<file path="config.mk">
export PLATFORM = ihp-sg13g2
export DESIGN_NAME = lc4_alu_arbiter
export DESIGN_NICKNAME = d
export VERILOG_FILES = /design/src/rtl/lc4_alu_arbiter.sv
export SDC_FILE = /design/constraint.sdc
export NUM_CORES = 1
export LEC_CHECK = 0
export ABC_AREA = 1
export BUFFER_PORTS_ARGS = -buffer_cell sg13g2_buf_4
export CORE_MARGIN = 17
export CORE_UTILIZATION = 65
export CTS_BUF_LIST = sg13g2_buf_8
export CTS_CLUSTER_DIAMETER = 120
export CTS_CLUSTER_SIZE = 8
export DETAILED_ROUTE_END_ITERATION = 16
export PLACE_DENSITY_LB_ADDON = 0.08
export SYNTH_ARGS = -nofsm -noshare
export SYNTH_HDL_FRONTEND = slang
export SYNTH_SLANG_ARGS = --single-unit
</file>
<file path="constraint.sdc">
create_clock -name clk -period 16.9 [get_ports clk]
set_input_delay 0.845 -clock clk [delete_from_list [all_inputs] [get_ports clk]]
set_output_delay 0.845 -clock clk [all_outputs]
set_load 0.05 [all_outputs]
</file>
<file path="src/rtl/lc4_alu_arbiter.sv">
// lc4_alu: combinational LC4 ALU. Produces the arithmetic/logic result,
// the effective address for LDR/STR, or the control-transfer target for
// BR/JMP/JMPR/JSR/JSRR/RTI/TRAP.
// Ports:
//   insn     - 16-bit LC4 instruction
//   pc       - PC of the instruction
//   r1data   - rs operand (destination register value for HICONST)
//   r2data   - rt operand
//   result_c - combinational result; 0 for unused opcodes
//
// lc4_alu_arbiter: round-robin arbiter sharing one lc4_alu between two
// requesters with valid/ready handshakes on request and response sides.
// Ports:
//   clk, rst                 - clock, async active-high reset
//   reqN_valid / reqN_ready  - request handshake (ready is combinational)
//   reqN_insn/pc/r1data/r2data - request operands
//   rspN_valid / rspN_ready  - response handshake
//   rspN_result              - registered ALU result
//   grant_countN             - saturating count of accepted operations

module lc4_alu (
    input  logic [15:0] insn,
    input  logic [15:0] pc,
    input  logic [15:0] r1data,
    input  logic [15:0] r2data,
    output logic [15:0] result_c
);
    localparam int unsigned W = 16;

    logic [W-1:0] imm5, imm6, imm7, uimm7, imm9, imm11;
    logic [W-1:0] pc_inc;
    logic [W-1:0] cmp_b;
    logic         cmp_lt, cmp_eq;

    assign imm5   = {{11{insn[4]}}, insn[4:0]};
    assign imm6   = {{10{insn[5]}}, insn[5:0]};
    assign imm7   = {{9{insn[6]}}, insn[6:0]};
    assign uimm7  = {9'b0, insn[6:0]};
    assign imm9   = {{7{insn[8]}}, insn[8:0]};
    assign imm11  = {{5{insn[10]}}, insn[10:0]};
    assign pc_inc = pc + W'(1);

    // Compare family: subop selects rt / imm7 / uimm7 and signedness
    always_comb begin
        cmp_b = r2data;
        if (insn[8]) begin
            cmp_b = insn[7] ? uimm7 : imm7;
        end
        cmp_eq = (r1data == cmp_b);
        if (insn[7]) begin
            cmp_lt = (r1data < cmp_b);
        end else begin
            cmp_lt = ($signed(r1data) < $signed(cmp_b));
        end
    end

    // Opcode decode
    always_comb begin
        result_c = '0;
        case (insn[15:12])
            4'b0000: result_c = pc_inc + imm9;
            4'b0001: begin
                if (insn[5]) begin
                    result_c = r1data + imm5;
                end else begin
                    case (insn[4:3])
                        2'b00:   result_c = r1data + r2data;
                        2'b01:   result_c = W'(r1data * r2data);
                        2'b10:   result_c = r1data - r2data;
                        default: result_c = (r2data == '0) ? '0 : r1data / r2data;
                    endcase
                end
            end
            4'b0010: result_c = cmp_eq ? W'(0) : (cmp_lt ? W'(16'hFFFF) : W'(1));
            4'b0100: result_c = insn[11] ? ((pc & 16'h8000) | {1'b0, insn[10:0], 4'b0000})
                                         : r1data;
            4'b0101: begin
                if (insn[5]) begin
                    result_c = r1data & imm5;
                end else begin
                    case (insn[4:3])
                        2'b00:   result_c = r1data & r2data;
                        2'b01:   result_c = ~r1data;
                        2'b10:   result_c = r1data | r2data;
                        default: result_c = r1data ^ r2data;
                    endcase
                end
            end
            4'b0110, 4'b0111: result_c = r1data + imm6;
            4'b1000: result_c = r1data;
            4'b1001: result_c = imm9;
            4'b1010: begin
                case (insn[5:4])
                    2'b00:   result_c = r1data << insn[3:0];
                    2'b01:   result_c = W'($signed(r1data) >>> insn[3:0]);
                    2'b10:   result_c = r1data >> insn[3:0];
                    default: result_c = (r2data == '0) ? '0 : r1data % r2data;
                endcase
            end
            4'b1100: result_c = insn[11] ? (pc_inc + imm11) : r1data;
            4'b1101: result_c = {insn[7:0], r1data[7:0]};
            4'b1111: result_c = {8'h80, insn[7:0]};
            default: result_c = '0;
        endcase
    end
endmodule

module lc4_alu_arbiter (
    input  logic        clk,
    input  logic        rst,
    input  logic        req0_valid,
    output logic        req0_ready,
    input  logic [15:0] req0_insn,
    input  logic [15:0] req0_pc,
    input  logic [15:0] req0_r1data,
    input  logic [15:0] req0_r2data,
    input  logic        req1_valid,
    output logic        req1_ready,
    input  logic [15:0] req1_insn,
    input  logic [15:0] req1_pc,
    input  logic [15:0] req1_r1data,
    input  logic [15:0] req1_r2data,
    output logic        rsp0_valid,
    output logic [15:0] rsp0_result,
    input  logic        rsp0_ready,
    output logic        rsp1_valid,
    output logic [15:0] rsp1_result,
    input  logic        rsp1_ready,
    output logic [15:0] grant_count0,
    output logic [15:0] grant_count1
);
    localparam int unsigned W = 16;
    localparam logic [W-1:0] CNT_MAX = 16'hFFFF;

    logic         elig0, elig1;
    logic         grant0, grant1;
    logic         last_grant;
    logic [W-1:0] alu_insn, alu_pc, alu_r1, alu_r2, alu_result;

    // A slot is eligible when empty or drained this same cycle
    assign elig0 = req0_valid && (!rsp0_valid || rsp0_ready);
    assign elig1 = req1_valid && (!rsp1_valid || rsp1_ready);

    // Round-robin: on contention the requester not granted last wins
    assign grant0 = elig0 && (!elig1 || last_grant);
    assign grant1 = elig1 && (!elig0 || !last_grant);

    assign req0_ready = grant0;
    assign req1_ready = grant1;

    // Requester 0 drives the ALU when idle; the result is then discarded
    always_comb begin
        alu_insn = req0_insn;
        alu_pc   = req0_pc;
        alu_r1   = req0_r1data;
        alu_r2   = req0_r2data;
        if (grant1) begin
            alu_insn = req1_insn;
            alu_pc   = req1_pc;
            alu_r1   = req1_r1data;
            alu_r2   = req1_r2data;
        end
    end

    lc4_alu u_alu (
        .insn     (alu_insn),
        .pc       (alu_pc),
        .r1data   (alu_r1),
        .r2data   (alu_r2),
        .result_c (alu_result)
    );

    // Response slot and counter for requester 0
    always_ff @(posedge clk or posedge rst) begin
        if (rst) begin
            rsp0_valid   <= 1'b0;
            rsp0_result  <= '0;
            grant_count0 <= '0;
        end else if (grant0) begin
            rsp0_valid   <= 1'b1;
            rsp0_result  <= alu_result;
            if (grant_count0 != CNT_MAX) begin
                grant_count0 <= grant_count0 + W'(1);
            end
        end else if (rsp0_valid && rsp0_ready) begin
            rsp0_valid <= 1'b0;
        end
    end

    // Response slot and counter for requester 1
    always_ff @(posedge clk or posedge rst) begin
        if (rst) begin
            rsp1_valid   <= 1'b0;
            rsp1_result  <= '0;
            grant_count1 <= '0;
        end else if (grant1) begin
            rsp1_valid   <= 1'b1;
            rsp1_result  <= alu_result;
            if (grant_count1 != CNT_MAX) begin
                grant_count1 <= grant_count1 + W'(1);
            end
        end else if (rsp1_valid && rsp1_ready) begin
            rsp1_valid <= 1'b0;
        end
    end

    // Reset to 1 so requester 0 wins the first contended cycle
    always_ff @(posedge clk or posedge rst) begin
        if (rst) begin
            last_grant <= 1'b1;
        end else if (grant0) begin
            last_grant <= 1'b0;
        end else if (grant1) begin
            last_grant <= 1'b1;
        end
    end
endmodule

</file>
==> results of run 1 <==
-- cells in the mapped netlist (38+ instances only) --
| library cell | count | area (sq um) |
|---|---|---|
| a21oi_1 | 270 | 2450 |
| a22oi_1 | 58 | 629 |
| buf_1 | 111 | 806 |
| buf_8 | 55 | 1300 |
| dfrbpq_1 | 67 | 3280 |
| inv_1 | 315 | 1710 |
| nand2_1 | 622 | 4510 |
| nand2_2 | 202 | 2200 |
| nand2b_1 | 165 | 1500 |
| nand3_1 | 192 | 1740 |
| nor2_1 | 587 | 4260 |
| nor2b_1 | 113 | 1030 |
| nor3_1 | 38 | 345 |
| o21ai_1 | 273 | 2480 |
| xnor2_1 | 223 | 3240 |
| xor2_1 | 168 | 2440 |
-- registers in the layout (all words and copies together) (netlist names) --
name	flops
grant_count0	16
grant_count1	16
rsp0_result	16
rsp1_result	16
last_grant	1
rsp0_valid	1
rsp1_valid	1
-- cell usage in the layout, fill, tap and decap left out, types with 192 or more instances in the layout --
master   synthesis  routed
buf_1          111     605
nor2_1         587     567
nand2_1        622     565
inv_1          315     323
o21ai_1        273     273
a21oi_1        270     262
nand2_2        202     259
xnor2_1        223     223
buf_4           14     204
nand3_1        192     192
-- worst paths after layout --
| check | startpoint | end | slack [ps] | cells after the start |
|---|---|---|---|---|
| setup / recovery | rsp0_ready | rsp1_result[7] | -1370 | 206 |
| hold / removal | grant_count1[4] | grant_count1[4] | 290 | 1 |
| setup reg to reg | rsp0_valid | rsp1_result[7] | -880 | 204 |
| hold reg to reg | grant_count1[4] | grant_count1[4] | 290 | 1 |
| max in group asynchronous | rst | grant_count1[2] | 15210 | 5 |
| min in group asynchronous | rst | grant_count0[2] | 910 | 2 |
-- per-layer routing --
layer	part of all wire	wire length (um)	vias up
Metal5	0.019	2320	-
Metal4	0.15	17900	226
Metal3	0.43	52600	2609
Metal2	0.40	49100	12800
Metal1	-	-	13400
-- cells by family after synthesis --
group / count (synthesis) / share of synthesized area
and+or+nand+nor: 2061 / 0.442
AOI/OAI and AO/OA: 694 / 0.176
buffers and inverters: 576 / 0.149
xor gates and xnor gates: 391 / 0.146
DFF: 67 / 0.0847
muxes: 2 / 0.000936
-- what timing repair did --
| action | 4_1_cts | 5_1_grt |
|---|---|---|
| setup buffers | 141 | 198 |
| resized for setup | 21 | 132 |
| pin swaps | 19 | 80 |
| endpoints found under the setup margin | 32 | 32 |
| hold endpoints to repair | 0 | 0 |
-- power groups by stage --
stage,clock network (mW),logic [mW],registers (mW)
3_5_place_dp,0,2.38,0.321
5_1_grt,0.132,2.83,0.324
4_1_cts,0.125,2.44,0.319
6_report,0.124,2.65,0.319
3_3_place_gp,0,2.31,0.319
2_1_floorplan,0,1.81,0.407
-- cell type report --
class / count / area (sq um) / area share
inverter: 363 / 2260 / 0.0511
clock inverter: 13 / 70.8 / 0.00160
antenna: 1 / 5.44 / 0.000123
clock buffer: 17 / 401 / 0.00908
timing repair buffer: 846 / 8080 / 0.183
multi-input combinational: 3148 / 30100 / 0.681
sequential: 67 / 3280 / 0.0743
-- metrics by stage --
| step | cells | setup WS, ps | utilization |
|---|---|---|---|
| after floorplan | 3791 | 1670 | - |
| after global placement | 4112 | -4.74 | 0.689 |
| after detailed placement | 4112 | -877 | 0.689 |
| after CTS | 4283 | -9.63 | 0.716 |
| after global routing | 4454 | -2480 | 0.748 |
| final | 4455 | -1370 | 0.748 |
-- worst max-delay path, delay by kind of cell --
family                    cells  cell delay (ps)
and+or+nand+nor             150            12720
AOI/OAI and AO/OA            11             1060
xor gates and xnor gates      3              480
buffers and inverters        42             3260
==> flow_metrics.tcl, run 1 <==
set metrics [dict create \
    status "complete, but fails checks" \
    violations "max-fanout violations, negative setup slack" \
    final-max-slew-violation-count 0 \
    wl_um 122000 \
    cp.arrival_ps 18380 \
    ant_nets 0 \
    core_area_sq_um 59000 \
    layout_setup_ws_ps -1370 \
    dpl_cell_area_sq_um 40600 \
    setup.worst_path.start_class "input port" \
    grt_usage 0.191 \
    ir_drop_mv 3.50 \
    start_util 0.657 \
    slew_headroom 0.672 \
    cts-root-buf "buf_8" \
    grtUsagemetal4 0.0304 \
    layout-drive-gt1-share 0.151 \
    antenna_found_initial 0 \
    crit_fanout 8 \
    powerDensity_nw_per_um2 70.0 \
    grt_overflow 0 \
    worst_hold_path_type "register to register" \
    grt_pass1_vias 25500 \
    io_buffers 201 \
    finalCriticalPeriod_ps 18270 \
    syn-instance-count 3791 \
    drtIter0Drc 3190 \
    dr.pass1.iters 5 \
    grt.busiest_layer "Metal2" \
    critPathKind "input port to register" \
    cts_max_level 4 \
    max_stage_delay_ps 250 \
    whs_ps 295 \
    fanout_violations 2 \
    vias 29100 \
    grt_pass1_wl_um 174000 \
    fill_cells 2943 \
    area_delta_synth_final_pct 13.9 \
    syn_nets 3925 \
    cts.clk_slew.worst_paths_ps 30 \
    taps 0 \
    end_kind "register" \
    cts.sinks 67 \
    die_x_um 278 \
    use_metal2 0.428 \
    wire_per_inst_um 27.4 \
    syn_area_sq_um 38800 \
    hold_viol_final 0 \
    pwr-share-comb 0.857 \
    synth.ff_latch_count 67 \
    use_metal3 0.316 \
    cts_made_buffers 17 \
    required_ps 17010 \
    seq_power_share 0.103 \
    finalSetupTns_ps -41220 \
    cp_common_cell "nand2_2" \
    grt_start_max_net_pins 17 \
    ys.flop_type "dfrbpq_1" \
    hold_buffers 0 \
    gp_congestion 0.635 \
    power_mw 3.09 \
    clock_power_share 0.040 \
    cts_max_path_buffers 2 \
    avgSynthCellArea_sq_um 10.2 \
    leakagePower_nw 1210 \
    fin_nets 4577 \
    core.rowCount 64 \
    grt_setup_unrepaired "yes" \
    period_share 1.08 \
    maxCapViolCount 0 \
    ios 202 \
    synth_cell_types 42 \
    viasPerCell 6.52 \
    insertion_delay_ps 230 \
    worst_pin_slew_ps 821 \
    finClkSkew_ps 5.44 \
    ys_seq_area_frac 0.0847 \
    p_sw_mw 1.68 \
    crit_slowest_cell "nand3_1" \
    dieArea_sq_um 77400 \
    yosysWarnings 1 \
    max_clock_freq_ghz 0.0547 \
    fp.dieH_um 278 \
    setup_viol 32 \
    drc 0 \
    p_int_mw 1.41 \
    switching_share 0.544 \
    cts_tree "built" \
    dp_hpwl_um 96000 \
    final_area_sq_um 44200 \
]
Power figures use the tool's default switching activity.
==> run 2, diff against run 1 <==
--- a/config.mk
+++ b/config.mk
@@ -7,8 +7,8 @@
 export LEC_CHECK = 0
 export ABC_AREA = 1
 export BUFFER_PORTS_ARGS = -buffer_cell sg13g2_buf_4
-export CORE_MARGIN = 17
-export CORE_UTILIZATION = 65
+export CORE_MARGIN = 22
+export CORE_UTILIZATION = 35
 export CTS_BUF_LIST = sg13g2_buf_8
 export CTS_CLUSTER_DIAMETER = 120
 export CTS_CLUSTER_SIZE = 8
==> constraint.sdc (replaced) <==
create_clock -name clk -period 16.9 [get_ports clk]
set_input_delay 2.535 -clock clk [delete_from_list [all_inputs] [get_ports clk]]
set_output_delay 2.535 -clock clk [all_outputs]
set_load 0.05 [all_outputs]
==> flow_metrics.tcl, run 2 (synthesis gave the netlist of run 1 again) <==
set metrics [dict create \
    status "complete, but fails checks" \
    violations "max-fanout violations, negative setup slack" \
    dr.pass1.iters 5 \
    vias 27400 \
    crit_slowest_cell "nand2_2" \
    core.rowCount 87 \
    viasPerCell 5.58 \
    taps 0 \
    slew_headroom 0.655 \
    utilization 0.433 \
    powerDensity_nw_per_um2 66.4 \
    wl_metal2_um 60800 \
    required_ps 17010 \
    setup.worst_path.start_class "input port" \
    antenna_found_initial 0 \
    max_stage_delay_ps 150 \
    top_layer "Metal5" \
    layout_commonest_cell "buf_1" \
    drtIter0Drc 1432 \
    wl_metal3_um 59800 \
    grt_setup_unrepaired "yes" \
    critPathKind "input port to register" \
    dp_slack_ps -1360 \
    power_mw 3.14 \
    gp_congestion 0.551 \
    setup_viol 32 \
    p_int_mw 1.50 \
    grt_pass1_vias 26900 \
    ant_nets 0 \
    io_buffers 201 \
    drc 0 \
    wl_um 126000 \
    grt_overflow 0 \
    crit_fanout 7 \
    ios 202 \
    die_x_um 377 \
    cts.sinks 67 \
    core_area_sq_um 109000 \
    insertion_delay_ps 230 \
    cts_tree "built" \
    start_util 0.354 \
    final_cell_mix "buf_1, nand2_1, nor2_1" \
    layout_setup_ws_ps -1510 \
    route.metal4.wl_um 5190 \
    grt_start_max_net_pins 17 \
    cp.arrival_ps 18520 \
    end_kind "register" \
    hold_buffers 0 \
    cts.clk_slew.worst_paths_ps 30 \
    pwr-share-comb 0.858 \
    p_sw_mw 1.64 \
    finClkSkew_ps 4.01 \
    maxCapViolCount 0 \
    layout-drive-gt1-share 0.138 \
    hold_viol_final 0 \
    leakagePower_nw 4000 \
    n_antenna_cell 0 \
    cts-root-buf "buf_8" \
    period_share 1.09 \
    fanout_violations 1 \
    clock_power_share 0.040 \
    area_delta_synth_final_pct 22.2 \
    fp.dieH_um 377 \
    seq_power_share 0.101 \
    cts_max_level 4 \
    worst_pin_slew_ps 866 \
    grt_pass1_wl_um 187000 \
    cp_common_cell "nand2_2" \
    dieArea_sq_um 142000 \
    ir_drop_mv 4.00 \
    cts_made_buffers 17 \
    final-max-slew-violation-count 0 \
    dp_hpwl_um 106000 \
    wire_per_inst_um 25.7 \
    switching_share 0.522 \
    fin_nets 5022 \
    cts_max_path_buffers 2 \
    worst_hold_path_type "register to register" \
    max_clock_freq_ghz 0.0543 \
    finalCriticalPeriod_ps 18410 \
    grt_usage 0.113 \
]
-- run 2: changes by cell type in the layout (fill, tap and decap cells not counted), sizes merged --
cell       previous run  this run
antennanp             1         0
buf                 863      1308
-- run 2: through the flow --
stage	cells	hold slack, ps	area, sq um	TNS [ps]
2_1_floorplan	3791	281	38800	0
3_3_place_gp	4599	285	44300	-28550
3_5_place_dp	4599	283	44300	-42120
4_1_cts	4822	292	46300	-28370
5_1_grt	4899	301	47400	-101020
6_report	4899	289	47400	-47010
-- run 2: final timing paths --
path,from,end,slack (ps),cells past startpoint
worst max register to register,rsp1_valid,rsp1_result[3],650,206
min in group asynchronous,rst,grant_count0[15],2640,2
worst min register to register,grant_count1[4],grant_count1[4],290,1
max in group asynchronous,rst,rsp0_result[15],13570,5
worst max-delay path,rsp1_ready,rsp1_result[3],-1510,208
worst min-delay path,grant_count1[4],grant_count1[4],290,1
-- run 2: layer usage --
metal	global-route usage	vias up
Metal1	-	14300
Metal2	0.255	12400
Metal3	0.197	676
Metal4	0.00457	16
Metal5	0.000526	-
-- run 2: critical path, delay by kind of cell --
kind	cells	cell delay (ps)
AOI/OAI and AO/OA	17	1510
and+or+nand+nor	122	9320
buffers and inverters	65	4710
xor gates and xnor gates	4	360
-- run 2: area by class of cell --
cell class / count / area, sq um
Fill cell: 7636 / 62000
Multi-Input combinational cell: 3148 / 30000
Timing Repair Buffer: 1291 / 11400
Sequential cell: 67 / 3280
Inverter: 363 / 2240
Clock buffer: 17 / 401
Clock inverter: 13 / 70.8
-- run 2: what timing repair did --
item                                    CTS  global route
gates resized for setup                  18           102
pin swaps                                16            67
endpoints found under the setup margin   32            32
setup buffers                           193            87
-- run 2: power by group through the flow --
stage | Clock, mW | Combinational [mW] | Sequential (mW)
after CTS | 0.126 | 2.61 | 0.320
after floorplan | 0 | 1.82 | 0.407
after detailed placement | 0 | 2.52 | 0.321
final | 0.127 | 2.70 | 0.319
after global routing | 0.133 | 2.97 | 0.325
after global placement | 0 | 2.52 | 0.321
==> run 3, diff against run 2 <==
--- a/config.mk
+++ b/config.mk
@@ -7,13 +7,16 @@
 export LEC_CHECK = 0
 export ABC_AREA = 1
 export BUFFER_PORTS_ARGS = -buffer_cell sg13g2_buf_4
+export CELL_PAD_IN_SITES_DETAIL_PLACEMENT = 1
+export CELL_PAD_IN_SITES_GLOBAL_PLACEMENT = 1
 export CORE_MARGIN = 22
 export CORE_UTILIZATION = 35
 export CTS_BUF_LIST = sg13g2_buf_8
 export CTS_CLUSTER_DIAMETER = 120
 export CTS_CLUSTER_SIZE = 8
 export DETAILED_ROUTE_END_ITERATION = 16
-export PLACE_DENSITY_LB_ADDON = 0.08
+export MAX_ROUTING_LAYER = Metal4
+export PLACE_DENSITY_LB_ADDON = 0.1
 export SYNTH_ARGS = -nofsm -noshare
 export SYNTH_HDL_FRONTEND = slang
 export SYNTH_SLANG_ARGS = --single-unit
==> flow_metrics.tcl, run 3 (synthesis gave the netlist of run 1 again) <==
set metrics [dict create \
    ant_nets 0 \
    taps 0 \
    seq_power_share 0.095 \
    cp.arrival_ps 19820 \
    gp_congestion 0.692 \
    fanout_violations 1 \
    fp.dieH_um 377 \
    layout_setup_ws_ps -2810 \
    finalSetupTns_ps -88790 \
    io_buffers 201 \
    violations "max-fanout violations, negative setup slack" \
    p_int_mw 1.53 \
    final-max-slew-violation-count 0 \
    vias 28800 \
    cts_max_level 4 \
    grt_pass1_vias 29100 \
    finClkSkew_ps 4.63 \
    insertion_delay_ps 230 \
    antenna_found_initial 0 \
    worstHoldStart "grant_count1[4]" \
    dp_cells 4575 \
    hold_viol_final 0 \
    setup.worst_path.start_class "input port" \
    wire_per_inst_um 29.1 \
    core_area_sq_um 109000 \
    cts_made_buffers 17 \
    grt_usage 0.174 \
    clock_power_share 0.037 \
    p_sw_mw 1.81 \
    area_delta_synth_final_pct 23.8 \
    crit_fanout 8 \
    drc 0 \
    n_antenna_cell 0 \
    max_stage_delay_ps 170 \
    r2r_cells 203 \
    dp_hpwl_um 115000 \
    crit_slowest_cell "o21ai_1" \
    drtIter0Drc 1580 \
    switching_share 0.541 \
    grt_start_max_net_pins 17 \
    layout-drive-gt1-share 0.137 \
    worst_hold_path_type "register to register" \
    cts.sinks 67 \
    finalCriticalPeriod_ps 19710 \
    whs_ps 295 \
    leakagePower_nw 3490 \
    worst_pin_slew_ps 901 \
    ir_drop_mv 5.67 \
    end_kind "register" \
    max_clock_freq_ghz 0.0507 \
    required_ps 17010 \
    setup_viol 32 \
    period_share 1.17 \
    wl_um 144000 \
    slew_headroom 0.641 \
    status "complete, but fails checks" \
    powerDensity_nw_per_um2 69.6 \
    hold_buffers 0 \
    cts.clk_slew.worst_paths_ps 30 \
    r2r-end "rsp1_result[3]" \
    fin_nets 5091 \
    final_cell_count_no_fill 4968 \
    critPathKind "input port to register" \
    layout_commonest_cell "buf_1" \
    utilization 0.439 \
    regToRegStartpoint "rsp0_valid" \
    final_cell_mix "buf_1, nand2_1, nor2_1" \
    power_mw 3.34 \
    maxCapViolCount 0 \
    die_x_um 377 \
    dieArea_sq_um 142000 \
    dp_slack_ps -2010 \
    dr.pass1.iters 5 \
    grt_overflow 0 \
    cp_common_cell "nand2_2" \
    pwr-share-comb 0.868 \
    ios 202 \
    min_to "grant_count1[4]" \
    cts_tree "built" \
    cts-root-buf "buf_8" \
    core.rowCount 87 \
    viasPerCell 5.80 \
    rrSetupSlack_ps -640 \
    start_util 0.354 \
    dpl_cell_area_sq_um 44200 \
    final_area_sq_um 48000 \
    hold_depth 1 \
    grt_pass1_wl_um 209000 \
    cts_max_path_buffers 2 \
    grt_setup_unrepaired "yes" \
]
==> run 3: cell type report <==
type	count	area, sq um
timing repair buffer	1360	11900
multi-input combinational	3148	30000
clock inverter	13	70.8
fill	9170	61400
sequential	67	3280
inverter	363	2240
clock buffer	17	401
==> run 3: power by group through the flow <==
stage               combinational, mW  sequential, mW  clock (mW)
floorplan                        1.82           0.407           0
global placement                 2.60           0.319           0
detailed placement               2.65           0.320           0
CTS                              2.76           0.318       0.124
global route                     3.18           0.323       0.132
finish                           2.90           0.317       0.124
==> run 3: worst max-delay path: cells and delay by family <==
family	cells	cell delay (ps)
AND/OR/NAND/NOR	146	11990
buffers and inverters	44	3380
XOR/XNOR	3	330
AO/OA/AOI/OAI	12	1550
==> run 3: what timing repair did <==
action                     CTS  global route
setup endpoints to repair   32            32
setup buffers              243           151
gates resized for setup     14           108
pin swaps                   25            73
==> run 3: worst max-delay path by stage <==
| stage | startpoint | end | slack [ps] | depth (start not counted) |
|---|---|---|---|---|
| global route | rsp0_ready | rsp1_result[7] | -4230 | 204 |
| finish | rsp0_ready | rsp1_result[3] | -2810 | 205 |
| CTS | rsp0_ready | rsp1_result[7] | -1350 | 198 |
| floorplan | rsp0_ready | rsp0_result[7] | 6 | 207 |
| detailed placement | req1_valid | rsp0_result[10] | -2010 | 194 |
| global placement | req1_valid | rsp1_result[7] | -1200 | 189 |
==> run 3: per-layer routing <==
metal	track usage	vias up	wire length, um
Metal3	0.213	731	66400
Metal5	-	-	0
Metal1	-	14500	-
Metal2	0.292	13600	71900
Metal4	0.00591	0	6060
